**src/rtl/kbd_pkg.sv**
```systemverilog
// Shared types and constants for the Apple-1 style keyboard port controller.
package kbd_pkg;

  typedef enum logic [1:0] {
    IDLE,
    CAPTURE,
    ACK,
    GUARD
  } kbd_state_t;

  localparam logic KBD_A   = 1'b0;
  localparam logic KBDCR_A = 1'b1;

  localparam int RDY_B = 7;
  localparam int OVF_B = 6;

endpackage

```
**src/rtl/kbd_port_ctrl_if.sv**
```systemverilog
// Decoder handshake and CPU read-port signals of the keyboard port controller.
interface kbd_port_ctrl_if #(
  parameter int AW = 3
);
  logic [7:0]  kbd_q;
  logic        dec_clr;
  logic        addr;
  logic        rd;
  logic [7:0]  rdata;
  logic        key_avail;
  logic [AW:0] count;

  modport master (
    output kbd_q, addr, rd,
    input  dec_clr, rdata, key_avail, count
  );

  modport slave (
    input  kbd_q, addr, rd,
    output dec_clr, rdata, key_avail, count
  );
endinterface

```
**src/rtl/kbd_fifo.sv**
```systemverilog
// DEPTH x 8 synchronous FIFO; a pop frees space for a push in the same cycle.
module kbd_fifo #(
  parameter int DEPTH = 8,
  parameter int AW    = 3
) (
  input  logic        CLOCK_50,
  input  logic        clr,
  input  logic        push,
  input  logic        pop,
  input  logic [7:0]  din,
  output logic [7:0]  dout,
  output logic        full,
  output logic        empty,
  output logic [AW:0] count
);
  localparam logic [AW:0] FULL_CNT = (AW+1)'(DEPTH);

  logic [7:0]    mem_q [DEPTH];
  logic [AW-1:0] wr_ptr_q, wr_ptr_d;
  logic [AW-1:0] rd_ptr_q, rd_ptr_d;
  logic [AW:0]   count_q, count_d;
  logic          push_ok, pop_ok;

  assign empty   = (count_q == '0);
  assign full    = (count_q == FULL_CNT);
  assign pop_ok  = pop && !empty;
  assign push_ok = push && (!full || pop_ok);
  assign dout    = mem_q[rd_ptr_q];
  assign count   = count_q;

  always_comb begin
    wr_ptr_d = wr_ptr_q;
    rd_ptr_d = rd_ptr_q;
    count_d  = count_q;
    if (push_ok) wr_ptr_d = wr_ptr_q + 1'b1;
    if (pop_ok)  rd_ptr_d = rd_ptr_q + 1'b1;
    case ({push_ok, pop_ok})
      2'b10:   count_d = count_q + 1'b1;
      2'b01:   count_d = count_q - 1'b1;
      default: count_d = count_q;
    endcase
  end

  // NOTE: storage is not reset; pointers and count alone decide which entries are valid.
  always_ff @(posedge CLOCK_50) begin
    if (push_ok) mem_q[wr_ptr_q] <= din;
  end

  always_ff @(posedge CLOCK_50 or posedge clr) begin
    if (clr) begin
      wr_ptr_q <= '0;
      rd_ptr_q <= '0;
      count_q  <= '0;
    end else begin
      wr_ptr_q <= wr_ptr_d;
      rd_ptr_q <= rd_ptr_d;
      count_q  <= count_d;
    end
  end

endmodule

```
**src/rtl/kbd_port_ctrl.sv**
```systemverilog
// Captures keys from the PS/2 decoder via a flag/clear handshake and serves them
// to the CPU through KBD/KBDCR read registers backed by a FIFO.
module kbd_port_ctrl
  import kbd_pkg::*;
#(
  parameter int DEPTH       = 8,
  parameter int AW          = 3,
  parameter int SYNC_STAGES = 2
) (
  input  logic           CLOCK_50,
  input  logic           clr,
  kbd_port_ctrl_if.slave bus
);
  logic [SYNC_STAGES-1:0] sync_q;
  logic                   flag_s;
  kbd_state_t             state_q, state_d;
  logic                   dec_clr_q, dec_clr_d;
  logic                   ovf_q, ovf_d;
  logic [7:0]             rdata_q, rdata_d;
  logic                   capture, pop_req, overflow;
  logic [7:0]             fifo_dout;
  logic                   fifo_full, fifo_empty;
  logic [AW:0]            fifo_count;

  assign flag_s = sync_q[SYNC_STAGES-1];

  // NOTE: non-blocking updates so each stage samples the previous stage's pre-edge value.
  always_ff @(posedge CLOCK_50 or posedge clr) begin
    if (clr) sync_q <= '0;
    else     sync_q <= {sync_q[SYNC_STAGES-2:0], bus.kbd_q[7]};
  end

  // NOTE: every output gets a default first so no path leaves it unassigned (no latches).
  always_comb begin
    state_d = state_q;
    capture = 1'b0;
    case (state_q)
      IDLE:    if (flag_s) state_d = CAPTURE;
      CAPTURE: begin
        capture = 1'b1;
        state_d = ACK;
      end
      ACK:     if (!flag_s) state_d = GUARD;
      GUARD:   state_d = IDLE;
      default: state_d = IDLE;
    endcase
  end

  assign dec_clr_d = (state_d == ACK);
  assign pop_req   = bus.rd && (bus.addr == KBD_A);
  // A full FIFO still accepts the key when a KBD read frees a slot this cycle.
  assign overflow  = capture && fifo_full && !pop_req;

  always_comb begin
    ovf_d = ovf_q;
    if (bus.rd && (bus.addr == KBDCR_A)) ovf_d = 1'b0;
    if (overflow) ovf_d = 1'b1;
  end

  always_comb begin
    rdata_d = rdata_q;
    if (bus.rd) begin
      if (bus.addr == KBD_A) begin
        rdata_d = fifo_empty ? 8'h00 : fifo_dout;
      end else begin
        rdata_d        = 8'h00;
        rdata_d[RDY_B] = !fifo_empty;
        rdata_d[OVF_B] = ovf_q;
      end
    end
  end

  always_ff @(posedge CLOCK_50 or posedge clr) begin
    if (clr) begin
      state_q   <= IDLE;
      dec_clr_q <= 1'b0;
      ovf_q     <= 1'b0;
      rdata_q   <= 8'h00;
    end else begin
      state_q   <= state_d;
      dec_clr_q <= dec_clr_d;
      ovf_q     <= ovf_d;
      rdata_q   <= rdata_d;
    end
  end

  kbd_fifo #(
    .DEPTH (DEPTH),
    .AW    (AW)
  ) u_fifo (
    .CLOCK_50 (CLOCK_50),
    .clr      (clr),
    .push     (capture),
    .pop      (pop_req),
    .din      ({1'b1, bus.kbd_q[6:0]}),
    .dout     (fifo_dout),
    .full     (fifo_full),
    .empty    (fifo_empty),
    .count    (fifo_count)
  );

  assign bus.dec_clr   = dec_clr_q;
  assign bus.rdata     = rdata_q;
  assign bus.count     = fifo_count;
  assign bus.key_avail = (fifo_count != '0);

endmodule
```
**src/flat_wrapper.sv**
```systemverilog
// flat-port wrapper written by rule: the top's interface ports become plain ports
module kbd_port_ctrl_flat import kbd_pkg::*;
#(
  parameter int DEPTH       = 8,
  parameter int AW          = 3,
  parameter int SYNC_STAGES = 2
)
  (CLOCK_50, clr, bus_kbd_q, bus_addr, bus_rd, bus_dec_clr, bus_rdata, bus_key_avail, bus_count);
  kbd_port_ctrl_if #(.AW(AW)) bus_i ();
  input  logic CLOCK_50;
  input  logic clr;
  input wire logic [$bits(bus_i.kbd_q)-1:0] bus_kbd_q;
  input wire logic [$bits(bus_i.addr)-1:0] bus_addr;
  input wire logic [$bits(bus_i.rd)-1:0] bus_rd;
  output wire logic [$bits(bus_i.dec_clr)-1:0] bus_dec_clr;
  output wire logic [$bits(bus_i.rdata)-1:0] bus_rdata;
  output wire logic [$bits(bus_i.key_avail)-1:0] bus_key_avail;
  output wire logic [$bits(bus_i.count)-1:0] bus_count;
  assign bus_i.kbd_q = bus_kbd_q;
  assign bus_i.addr = bus_addr;
  assign bus_i.rd = bus_rd;
  assign bus_dec_clr = bus_i.dec_clr;
  assign bus_rdata = bus_i.rdata;
  assign bus_key_avail = bus_i.key_avail;
  assign bus_count = bus_i.count;
  kbd_port_ctrl #(.DEPTH(DEPTH), .AW(AW), .SYNC_STAGES(SYNC_STAGES)) u_core (.CLOCK_50(CLOCK_50), .clr(clr), .bus(bus_i));
endmodule
```
**config.mk**
```make
export PLATFORM = ihp-sg13g2
export DESIGN_NAME = kbd_port_ctrl_flat
export DESIGN_NICKNAME = d
export VERILOG_FILES = /design/src/rtl/kbd_pkg.sv /design/src/rtl/kbd_port_ctrl_if.sv /design/src/rtl/kbd_fifo.sv /design/src/rtl/kbd_port_ctrl.sv /design/src/flat_wrapper.sv
export SDC_FILE = /design/constraint.sdc
export NUM_CORES = 1
export LEC_CHECK = 0
export BUFFER_PORTS_ARGS = -buffer_cell sg13g2_buf_1
export CORE_UTILIZATION = 45
export DETAILED_ROUTE_END_ITERATION = 10
export PLACE_DENSITY = 0.67
export SLEW_MARGIN = 20
export SYNTH_ARGS = -nofsm -noshare
export SYNTH_HDL_FRONTEND = slang
export SYNTH_SLANG_ARGS = --single-unit
```
**constraint.sdc**
```tcl
create_clock -name CLOCK_50 -period 1.1 [get_ports CLOCK_50]
set_input_delay 0.055 -clock CLOCK_50 [delete_from_list [all_inputs] [get_ports CLOCK_50]]
set_output_delay 0.055 -clock CLOCK_50 [all_outputs]
set_load 0.02 [all_outputs]
```
### Word level (Yosys, flattened, before mapping)

Memory sizes are Yosys's and may differ from the RTL's.
Cells that the tools add are included.

* add/subtract/negate cells: 4
* equal/unequal tests: 7
* muxes and demuxes: 11
* bitwise gates (word level): 1
* reductions and logical operators: 15

Operators by type and width (count)
* $mux 8: 2
* $eq 2x2->1 const B: 4
* $pmux 2 s4: 1
* $pmux 4 s2: 1
* $add 3x1->3 const B: 2
* $logic_and 1x1->1: 6
* $mux 1: 5
* $add 4x1->4 const B: 1
* $eq 2x1->1 const B: 2
* $eq 4x4->1 const B: 1
* $logic_not 4->1: 1
* $mux 2: 2
* $reduce_bool 2->1: 2
* $reduce_bool 4->1: 1
* $sub 4x1->4 const B: 1
* $logic_not 1->1: 3
* $logic_not 2->1: 1
* $logic_or 1x1->1: 1
* $not 1->1: 1

* bits in registers: 24
* RAM bits: 56
* input port bits: 12
* word-level logic and storage cells: 47
* memories: 1

Memories
* u_core.u_fifo.mem_q: words 8, bits a word 7, read ports 1, clocked after memory_dff 0, wr ports 1, RTL line kbd_fifo.sv:18 `logic [7:0] mem_q [DEPTH];`

### Depth between registers and ports, before layout

Gate-level depths: netlist (run 1).

* depth in word-level cells: 7
* gate-level depth with buffers: 7

### Cells and area by module

From an unflattened synthesis (run 1), not the netlist that was laid out.

* cell total of the unflattened synthesis: 287
* area total of the unflattened synthesis: 7413.6 µm²

Modules (own cells, without submodules)
* kbd_fifo: instances 1, cells an instance 231, area each 6317.7 µm², seq. area each 3625.2 µm²
* kbd_port_ctrl: instances 1, cells an instance 56, area each 1095.8 µm², seq. area each 685.8 µm²

### Least setup slack after synthesis (run 1)

Ideal clock, no wire load.

* path kind: reg-to-reg
* from: register u_core.u_fifo.count_q[0], in the netlist u_core.u_fifo.count[0]
* to: memory u_core.u_fifo.mem_q[1][0] (netlist name)
* library setup time: 122 ps
* arrival time: 1030 ps
* slack: -52 ps
* cell stages (with the launch flop): 6
* buffers on the path: 1
* clock period less this slack: 1152 ps
* cells stage by stage: dfrbpq_1 buf_8 nor3_2 and3_2 nor4_2 mux2_1

* longest elaborated chain between the ends: 7
* elaborated cells between the ends (all ways): 9
* classes of those cells: 1 x eq/ne; 2 x mux; 6 x reduce/logical

RTL lines
* start, declared: RTL line kbd_fifo.sv:21 `logic [AW:0] count_q, count_d;`
* start signal, assigned: RTL line kbd_fifo.sv:57 `count_q <= count_d;`
* $logic_not 4->1: RTL line kbd_fifo.sv:24 `assign empty = (count_q == '0);`
* $logic_not 1->1: RTL line kbd_fifo.sv:26 `assign pop_ok = pop && !empty;`
* $logic_and 1x1->1: RTL line kbd_fifo.sv:26
* $logic_or 1x1->1 (*): RTL line kbd_fifo.sv:27 `assign push_ok = push && (!full || pop_ok);`
* $logic_and 1x1->1 (*): RTL line kbd_fifo.sv:27
* $mux 1 (*): RTL line kbd_fifo.sv:46 `if (push_ok) mem_q[wr_ptr_q] <= din;`
* $mux 1 (not written as such) (*): RTL line kbd_fifo.sv:46
* end, declared: RTL line kbd_fifo.sv:18

Every way passes the cells marked *; elsewhere a longest branch is shown, timed or not.

### Final worst setup path (run 1)

* from: input port bus_addr
* to: memory u_core.u_fifo.mem_q[2][0] (netlist name)

* longest elaborated chain between the ends: 7

RTL lines
* start, declared: RTL line flat_wrapper.sv:13 `input wire logic [$bits(bus_i.addr)-1:0] bus_addr;`
* $not 1->1: RTL line kbd_port_ctrl.sv:50 `assign pop_req = bus.rd && (bus.addr == KBD_A);`
* $logic_and 1x1->1: RTL line kbd_port_ctrl.sv:50
* $logic_and 1x1->1: RTL line kbd_fifo.sv:26
* $logic_or 1x1->1: RTL line kbd_fifo.sv:27
* $logic_and 1x1->1: RTL line kbd_fifo.sv:27
* $mux 1: RTL line kbd_fifo.sv:46
* $mux 1 (not written as such): RTL line kbd_fifo.sv:46

Every way passes these cells.

==> run metrics, run 1 <==
max-fanout violation count 1; status finished with violations; Final #Nets 448; yosys warns 1; CP Capture Type flip-flop; Reg area 0.003923 mm^2; # setup viols final 0; WS Path Type in -> reg; Slew @ Worst Pin 0.2783 ns; # IOs 26; die span in y 157.7 um; worst min path class in -> reg; share of cells above drive strength 1 11.14%; via count 2572; largest net degree at the start of global routing 17; CTS Root Cell buf_4; final setup skew 0.003522 ns; vias in the first global route 2666; Slew Viols, Final 0; Placer Congestion 0.4578; first-pass GRT wire length 17.76 mm; Post-Layout Cell Count 449; MaxCap Viol Count 0; Slew HR 88.90%; initial antenna violation count 0; failing checks max-fanout violations; Post-DP Area 0.007657 mm^2; DR WL Metal4 193 um; Layout fillers 790; DRT iter0 DRCs 141; Die X 157.7 um; CTS tree built; area occupied by multi-input gates 0.002600 mm^2; Clock transition at path regs 0.04 ns; Total Power 11.22 mW; H-tree depth 4; Layout Utilization 56.34%; detailed placer's ending HPWL 7.936 mm; core area 0.01481 mm^2; tap cells 0; GRT Resource Usage Total 6.544%; period utilization 95.88%; final setup margin 0.04527 ns; commonest non-fill, non-tap cell in the layout dfrbpq_1; Lkg Pwr 454.0 nW; Clock Latency Late Sink 0.33 ns; Fin Setup TNS 0 ns; Placed Cells incl. Taps 403; Pwr Density 1345 mW/mm^2; die area 0.02487 mm^2; worst endpoint required time 1.31 ns; post-synthesis register bit count 80; pre-CTS setup slack 0.02708 ns; Netlist cell types 33; Syn-to-layout area delta 23.08%; Metal2 wire length 5.955 mm; DR WL Metal3 5.228 mm; critical path peak fanout 8; total CTS buffers 17; CP arrival 1.27 ns; Avg WL per Cell 25.34 um; final WL 11.38 mm; ANT nets after route 0; Synth Cell Area 0.006777 mm^2; drt via density 5.728; worst hold slack 0.01545 ns; syn avg cell area 22.51 um^2; most frequent cells in the layout 78 x dfrbpq_1, 73 x buf_1, 58 x mux2_1, 56 x tiehi, 28 x buf_8; Non-Filler Cell Area, Final 0.008341 mm^2; GRT overflow 0; drt pass-1 iters 4; crit start category primary input; input/output buffers 25; RSZ-0062 raised after global routing yes; Num Clock Sinks 80; row count 32; maximum VDD drop 9.660 mV; DRC viols 0; R2R cell count 6; initial core utilization 45.77%; Mapped Cells 301; Fmax achieved 0.9481 GHz; fin crit period 1.055 ns; hold violation count in the final report 0; Max clock buf depth 2; sequential area share after synthesis 57.83%; n_diodes 0; hold path depth 2
-- cells in the mapped netlist --
| master | n | area share, % |
|---|---|---|
| and2_1 | 2 | 0.27 |
| buf_4 | 1 | 0.21 |
| and3_2 | 1 | 0.19 |
| tiehi | 1 | 0.11 |
| buf_2 | 10 | 1.3 |
| a221oi_1 | 2 | 0.43 |
| and3_1 | 1 | 0.19 |
| buf_1 | 9 | 0.96 |
| nand2b_2 | 1 | 0.21 |
| or4_1 | 2 | 0.43 |
| nand2_1 | 16 | 1.7 |
| nand4_1 | 18 | 2.9 |
| dfrbpq_1 | 80 | 58 |
| nor3_1 | 4 | 0.54 |
| nand3_1 | 12 | 1.6 |
| o21ai_1 | 9 | 1.2 |
| nor2_1 | 6 | 0.64 |
| and4_1 | 2 | 0.43 |
| or2_1 | 7 | 0.94 |
| nand2b_1 | 14 | 1.9 |
| xnor2_1 | 8 | 1.7 |
| mux2_1 | 58 | 16 |
| nor3_2 | 1 | 0.24 |
| inv_1 | 11 | 0.88 |
| mux4_1 | 8 | 4.5 |
| nor2_2 | 1 | 0.16 |
| xor2_1 | 2 | 0.43 |
| nor4_1 | 1 | 0.16 |
| a21oi_1 | 4 | 0.54 |
| nor2b_2 | 1 | 0.19 |
| buf_8 | 1 | 0.35 |
| nor4_2 | 2 | 0.64 |
| nor2b_1 | 5 | 0.67 |
-- metal layers --
metal	up-vias	track usage [%]	share of wire, %
Metal4	0	0	1.7
Metal5	-	0	0
Metal2	1172	16.06	52
Metal3	35	10.69	46
Metal1	1365	-	-
-- where the power goes --
group          switching, mW  internal (mW)
Sequential             0.498           5.64
Clock                  0.786           1.25
Combinational           1.27           1.77
Total                   2.56           8.67
-- critical path, stage by stage --
cell	delay, ns
dlygate4sd3_1	0.36
buf_1	0.09
nand2b_1	0.12
nand3_1	0.09
buf_8	0.09
nand4_1	0.16
buf_8	0.15
mux2_1	0.15
-- final timing paths --
check,endpoint,slack (ns),startpoint
hold / removal,u_core.u_fifo.mem_q[7][4]$_DFFE_PP_,0.02,bus_kbd_q[4]
max in group asynchronous,u_core.u_fifo.rd_ptr_q[0]$_DFFE_PP0P_,0.71,clr
setup reg to reg,u_core.u_fifo.mem_q[0][0]$_DFFE_PP_,0.06,u_core.u_fifo.count[0]$_DFFE_PP0P_
setup / recovery,u_core.u_fifo.mem_q[2][0]$_DFFE_PP_,0.05,bus_addr
hold reg to reg,u_core.sync_q[1]$_DFF_PP0_,0.20,u_core.sync_q[0]$_DFF_PP0_
min in group asynchronous,u_core.bus.dec_clr$_DFF_PP0_,0.04,clr
-- kinds of logic (layout without fill, tap and decap cells) --
kind of cell,after synthesis,count (layout),share of synthesized area [%]
simple gates,97,97,13.98
other cells,1,56,0.1071
buf+inv,32,125,3.748
flops,80,80,57.83
xor+xnor,10,10,2.142
mux,66,66,20.03
compound gates,15,15,2.169
-- area by class of cell --
type / instances / share of cell area [%]
Sequential cell: 80 / 47.03
Tie cell: 56 / 4.873
Clock buffer: 32 / 6.004
Inverter: 11 / 0.7396
Multi-Input combinational cell: 188 / 31.17
Timing Repair Buffer: 82 / 10.18
-- registers in the layout, indices dropped and copies added, names as in the netlist --
signal	flops
u_core.sync_q	2
u_core.u_fifo.wr_ptr_q	3
u_core.ovf_q	1
u_core.bus.rdata	8
u_core.u_fifo.rd_ptr_q	3
u_core.state_q	2
u_core.bus.dec_clr	1
u_core.u_fifo.count	4
u_core.u_fifo.mem_q	56
-- timing repair --
item	4_1_cts	5_1_grt
resized for setup	2	11
setup buffers	2	10
endpoints found under the hold margin	3	0
pin swaps	1	6
setup endpoints to repair	1	8
hold buffers	2	0
gates cloned	0	0
Note: power is estimated with default switching activity, not from simulation.
==> inputs of run 2 (changes only) <==
--- a/config.mk
+++ b/config.mk
@@ -8,7 +8,6 @@
 export BUFFER_PORTS_ARGS = -buffer_cell sg13g2_buf_1
 export CORE_UTILIZATION = 45
 export DETAILED_ROUTE_END_ITERATION = 10
-export PLACE_DENSITY = 0.67
 export SLEW_MARGIN = 20
 export SYNTH_ARGS = -nofsm -noshare
 export SYNTH_HDL_FRONTEND = slang
==> constraint.sdc (replaced) <==
create_clock -name CLOCK_50 -period 1 [get_ports CLOCK_50]
set_input_delay 0.05 -clock CLOCK_50 [delete_from_list [all_inputs] [get_ports CLOCK_50]]
set_output_delay 0.05 -clock CLOCK_50 [all_outputs]
set_load 0.1 [all_outputs]
==> run metrics, run 2 (synthesis results as in run 1) <==
Slew Viols, Final 0; critical path peak fanout 7; final setup margin -0.06965 ns; fin crit period 1.070 ns; Pwr Density 1548 mW/mm^2; first-pass GRT wire length 19.05 mm; GRT overflow 0; failing checks max-fanout violations, negative setup slack; input/output buffers 25; period utilization 107.0%; most frequent cells in the layout 76 x dfrbpq_1, 61 x buf_1, 58 x mux2_1, 56 x tiehi, 38 x buf_8; vias in the first global route 2845; Biggest register u_core.u_fifo.mem_q; H-tree depth 4; GRT Resource Usage Total 7.069%; die span in y 157.7 um; row count 32; max incr delay on CP 0.18 ns; largest net degree at the start of global routing 17; DRC viols 0; Placer Congestion 0.4540; maximum VDD drop 21.05 mV; crit start category flip-flop; RSZ-0062 raised after global routing yes; initial core utilization 45.77%; Clock Latency Late Sink 0.34 ns; Num Clock Sinks 80; commonest non-fill, non-tap cell in the layout dfrbpq_1; Slowest cell on crit path dfrbpq_1; final WL 12.05 mm; worst min path class in -> reg; die area 0.02487 mm^2; Final #Nets 466; DRT iter0 DRCs 113; CP arrival 1.29 ns; hold violation count in the final report 0; Lkg Pwr 439.3 nW; initial antenna violation count 0; final setup skew 0.004544 ns; worst endpoint required time 1.22 ns; max reg flops 56; MaxCap Viol Count 0; reg-to-reg setup timing slack -0.07 ns; # IOs 26; CTS tree built; drt via density 5.649; max-fanout violation count 1; CP Cell Sequence nor2b_2, buf_1, nand4_1, buf_8, mux2_1; status finished with violations; Total Power 13.55 mW; Fmax achieved 0.9349 GHz; Slew @ Worst Pin 0.4154 ns; drt pass-1 iters 4; tap cells 0; Max clock buf depth 2; detailed placer's ending HPWL 8.383 mm; CP Capture Type flip-flop; core area 0.01481 mm^2; CTS Root Cell buf_4; via count 2638; CP Buf/Inv Count 2; WS Path Type reg -> reg; Slew HR 83.43%; share of cells above drive strength 1 16.92%; pre-CTS setup slack -0.08483 ns; Top Family by Delay on Critical Path simple AND/OR/NAND/NOR gates; Avg WL per Cell 25.79 um; n_diodes 0; Syn-to-layout area delta 29.16%; Clock transition at path regs 0.04 ns; Die X 157.7 um; total CTS buffers 17; ANT nets after route 0; # setup viols final 30
run 2: changes by cell type in the layout (fill, tap and decap cells not counted), sizes merged:
cell         before  now
buf             112  125
dlygate4sd3       2    7
run 2: power breakdown:
group          total (mW)  switching (mW)  internal, mW
combinational        4.60            2.28          2.32
clock                2.23           0.856          1.37
sequential           6.72           0.504          6.21
run 2: layout make-up:
cell class,instances,area [um^2]
fill,764,6053
sequential,80,3926
inverter,11,67.13
clock buffer,32,500.8
multi-input combinational,188,2600
timing repair buffer,100,1252
tie,56,406.4
run 2: stage by stage:
stage                     std cells  instance area (um^2)  setup TNS (ns)  utilization, %  hold slack [ns]
after floorplan                 356                  7225          -9.805               -          0.08223
after global placement          416                  7840         -0.4696           52.95           0.1362
after detailed placement        416                  7840         -0.6305           52.95           0.1353
after CTS                       463                  8638         -0.8344           58.35        0.0004534
after global routing            467                  8753          -4.661           59.12        -0.002963
final                           467                  8753         -0.7652           59.12         0.005318
run 2: what timing repair did:
action	in CTS	in global routing
hold endpoints to repair	21	8
gates resized for setup	19	12
setup buffers	9	4
hold buffers	6	1
pin swaps	7	7
setup endpoints to repair	54	76
run 2: worst reg2reg max path, delay by kind of cell, from the launching register on:
kind | cells | stage delay [ns]
simple gates | 2 | 0.34
flops | 1 | 0.18
buf+inv | 2 | 0.27
mux | 1 | 0.15
run 2: path summary, 6_finish.rpt:
kind,from,endpoint,cells past startpoint
setup / recovery,u_core.state_q[0]$_DFF_PP0_,u_core.u_fifo.mem_q[2][0]$_DFFE_PP_,5
hold / removal,bus_rd,u_core.bus.rdata[7]$_DFFE_PP0P_,3
setup reg to reg,u_core.state_q[0]$_DFF_PP0_,u_core.u_fifo.mem_q[2][0]$_DFFE_PP_,5
hold reg to reg,u_core.sync_q[0]$_DFF_PP0_,u_core.sync_q[1]$_DFF_PP0_,0
max in group asynchronous,clr,u_core.u_fifo.count[1]$_DFFE_PP0P_,4
min in group asynchronous,clr,u_core.bus.rdata[1]$_DFFE_PP0P_,3
run 2: metal layers:
metal | track usage (%) | wire [um]
Metal2 | 17.66 | 6508
Metal3 | 11.25 | 5369
Metal4 | 0.07357 | 168
Metal5 | 0 | 0
==> inputs of run 3 (changes only) <==
--- a/config.mk
+++ b/config.mk
@@ -8,6 +8,7 @@
 export BUFFER_PORTS_ARGS = -buffer_cell sg13g2_buf_1
 export CORE_UTILIZATION = 45
 export DETAILED_ROUTE_END_ITERATION = 10
+export REMOVE_ABC_BUFFERS = 1
 export SLEW_MARGIN = 20
 export SYNTH_ARGS = -nofsm -noshare
 export SYNTH_HDL_FRONTEND = slang
==> constraint.sdc (replaced) <==
create_clock -name CLOCK_50 -period 1.11 [get_ports CLOCK_50]
set_input_delay 0.0555 -clock CLOCK_50 [delete_from_list [all_inputs] [get_ports CLOCK_50]]
set_output_delay 0.0555 -clock CLOCK_50 [all_outputs]
set_load 0.1 [all_outputs]
==> run metrics, run 3 (synthesis results as in run 1) <==
status finished with violations; failing checks max-fanout violations; initial core utilization 45.77%; Crit. path cell count 5; Max clock buf depth 2; drt pass-1 iters 4; MaxCap Viol Count 0; Placed Cells incl. Taps 402; WS Path Type reg -> out; maximum VDD drop 14.13 mV; reg-to-reg setup timing slack 0.08 ns; CP Capture Type output pin; Die X 157.7 um; initial antenna violation count 0; die area 0.02487 mm^2; DRC viols 0; Pwr Density 1400 mW/mm^2; period utilization 94.10%; Final #Nets 448; CP Cell Sequence buf_2, nor4_2, buf_2, inv_1, buf_8; area occupied by multi-input gates 0.002600 mm^2; FF-to-FF Start u_core.u_fifo.wr_ptr_q[2]$_DFFE_PP0P_; Lkg Pwr 461.6 nW; tap cells 0; CP arrival 0.99 ns; commonest non-fill, non-tap cell in the layout dfrbpq_1; vias in the first global route 2751; Avg WL per Cell 26.14 um; CTS Root Cell buf_4; Clock transition at path regs 0.03 ns; detailed placer's ending HPWL 8.039 mm; Fmax achieved 0.9574 GHz; # IOs 26; ANT nets after route 0; most frequent cells in the layout 77 x dfrbpq_1, 58 x mux2_1, 56 x tiehi, 51 x buf_1, 31 x buf_8; # setup viols final 0; GRT overflow 0; final WL 11.34 mm; critical path peak fanout 4; worst min path class in -> reg; Num Clock Sinks 80; core area 0.01481 mm^2; max reg flops 56; worst endpoint required time 1.05 ns; RSZ-0062 raised after global routing yes; Post-Layout Cell Count 434; hold violation count in the final report 0; Syn-to-layout area delta 22.28%; largest net degree at the start of global routing 17; most used cell, CP buf_2; H-tree depth 4; max incr delay on CP 0.19 ns; Slew HR 83.11%; Clock Latency Late Sink 0.34 ns; fin crit period 1.045 ns; R2R cell count 4; first-pass GRT wire length 18.24 mm; die span in y 157.7 um; Biggest register u_core.u_fifo.mem_q; RR Endpoint u_core.u_fifo.mem_q[4][1]$_DFFE_PP_; input/output buffers 25; Layout Utilization 55.97%; DRT iter0 DRCs 149; worst setup path endpoint bus_key_avail; Reg area 0.003925 mm^2; share of cells above drive strength 1 12.67%; via count 2444; row count 32; Layout fillers 781; final setup skew 0.002086 ns; GRT Resource Usage Total 6.717%; CP Buf/Inv Count 4; worst hold slack 0.008177 ns; Slew Viols, Final 0; Placer Congestion 0.4542; Slowest cell on crit path dfrbpq_2; n_diodes 0; Worst Setup SP u_core.u_fifo.count[1]$_DFFE_PP0P_; crit start category flip-flop; total CTS buffers 17; max-fanout violation count 1; Slew @ Worst Pin 0.4235 ns; CTS tree built; drt via density 5.631; Top Family by Delay on Critical Path buffers and inverters
-- run 3: cell types whose count changed in the layout (fill, tap and decap cells not counted), sizes merged --
cell and delta:
buf -30, dlygate4sd3 -3
-- run 3: routing by layer --
layer   wire length, um  track usage [%]  share of wire (%)  up-vias
Metal1                -                -                  -     1351
Metal2             6156            16.66                 54     1078
Metal3             5120            10.84                 45       15
Metal4               66                0               0.58        0
Metal5                0                0                  0        -
-- run 3: power breakdown --
part | internal, mW | switching (mW) | total (mW)
logic | 1.78 | 1.93 | 3.70
registers | 5.60 | 0.496 | 6.09
clock network | 1.09 | 0.715 | 1.80
-- run 3: what timing repair did --
item | in CTS | in global routing
hold buffers | 2 | 2
hold endpoints to repair | 3 | 6
setup buffers | 2 | 9
pin swaps | 1 | 5
resized for setup | 4 | 5
setup endpoints to repair | 2 | 57
-- run 3: stage by stage --
stage          power (mW)  setup slack, ns  cell area, um^2  TNS, ns
2_1_floorplan       8.671          -0.4282             6982   -22.04
3_3_place_gp        9.653          0.06686             7718        0
3_5_place_dp        9.736          0.04554             7718        0
4_1_cts             11.62          0.01594             8174        0
5_1_grt             12.16         -0.02794             8286  -0.1095
6_report            11.60          0.06548             8286        0
-- run 3: worst min-delay path by stage --
| stage | from | to | slack, ns | depth (start not counted) |
|---|---|---|---|---|
| floorplan | bus_kbd_q[7] | u_core.sync_q[0]$_DFF_PP0_ | 0.09 | 0 |
| global placement | bus_kbd_q[7] | u_core.sync_q[0]$_DFF_PP0_ | 0.14 | 1 |
| detailed placement | bus_kbd_q[7] | u_core.sync_q[0]$_DFF_PP0_ | 0.15 | 1 |
| CTS | bus_kbd_q[2] | u_core.u_fifo.mem_q[0][2]$_DFFE_PP_ | 0.006 | 2 |
| global route | bus_kbd_q[3] | u_core.u_fifo.mem_q[4][3]$_DFFE_PP_ | 0.0002 | 2 |
| finish | bus_kbd_q[3] | u_core.u_fifo.mem_q[2][3]$_DFFE_PP_ | 0.008 | 2 |
-- run 3: area by class of cell --
type	instances	share of cell area [%]
inverters	11	0.7226
tie cells	56	4.905
multi-input cells	188	31.38
flip-flops and latches	80	47.36
clock buffers	17	4.730
repair buffers	82	10.90
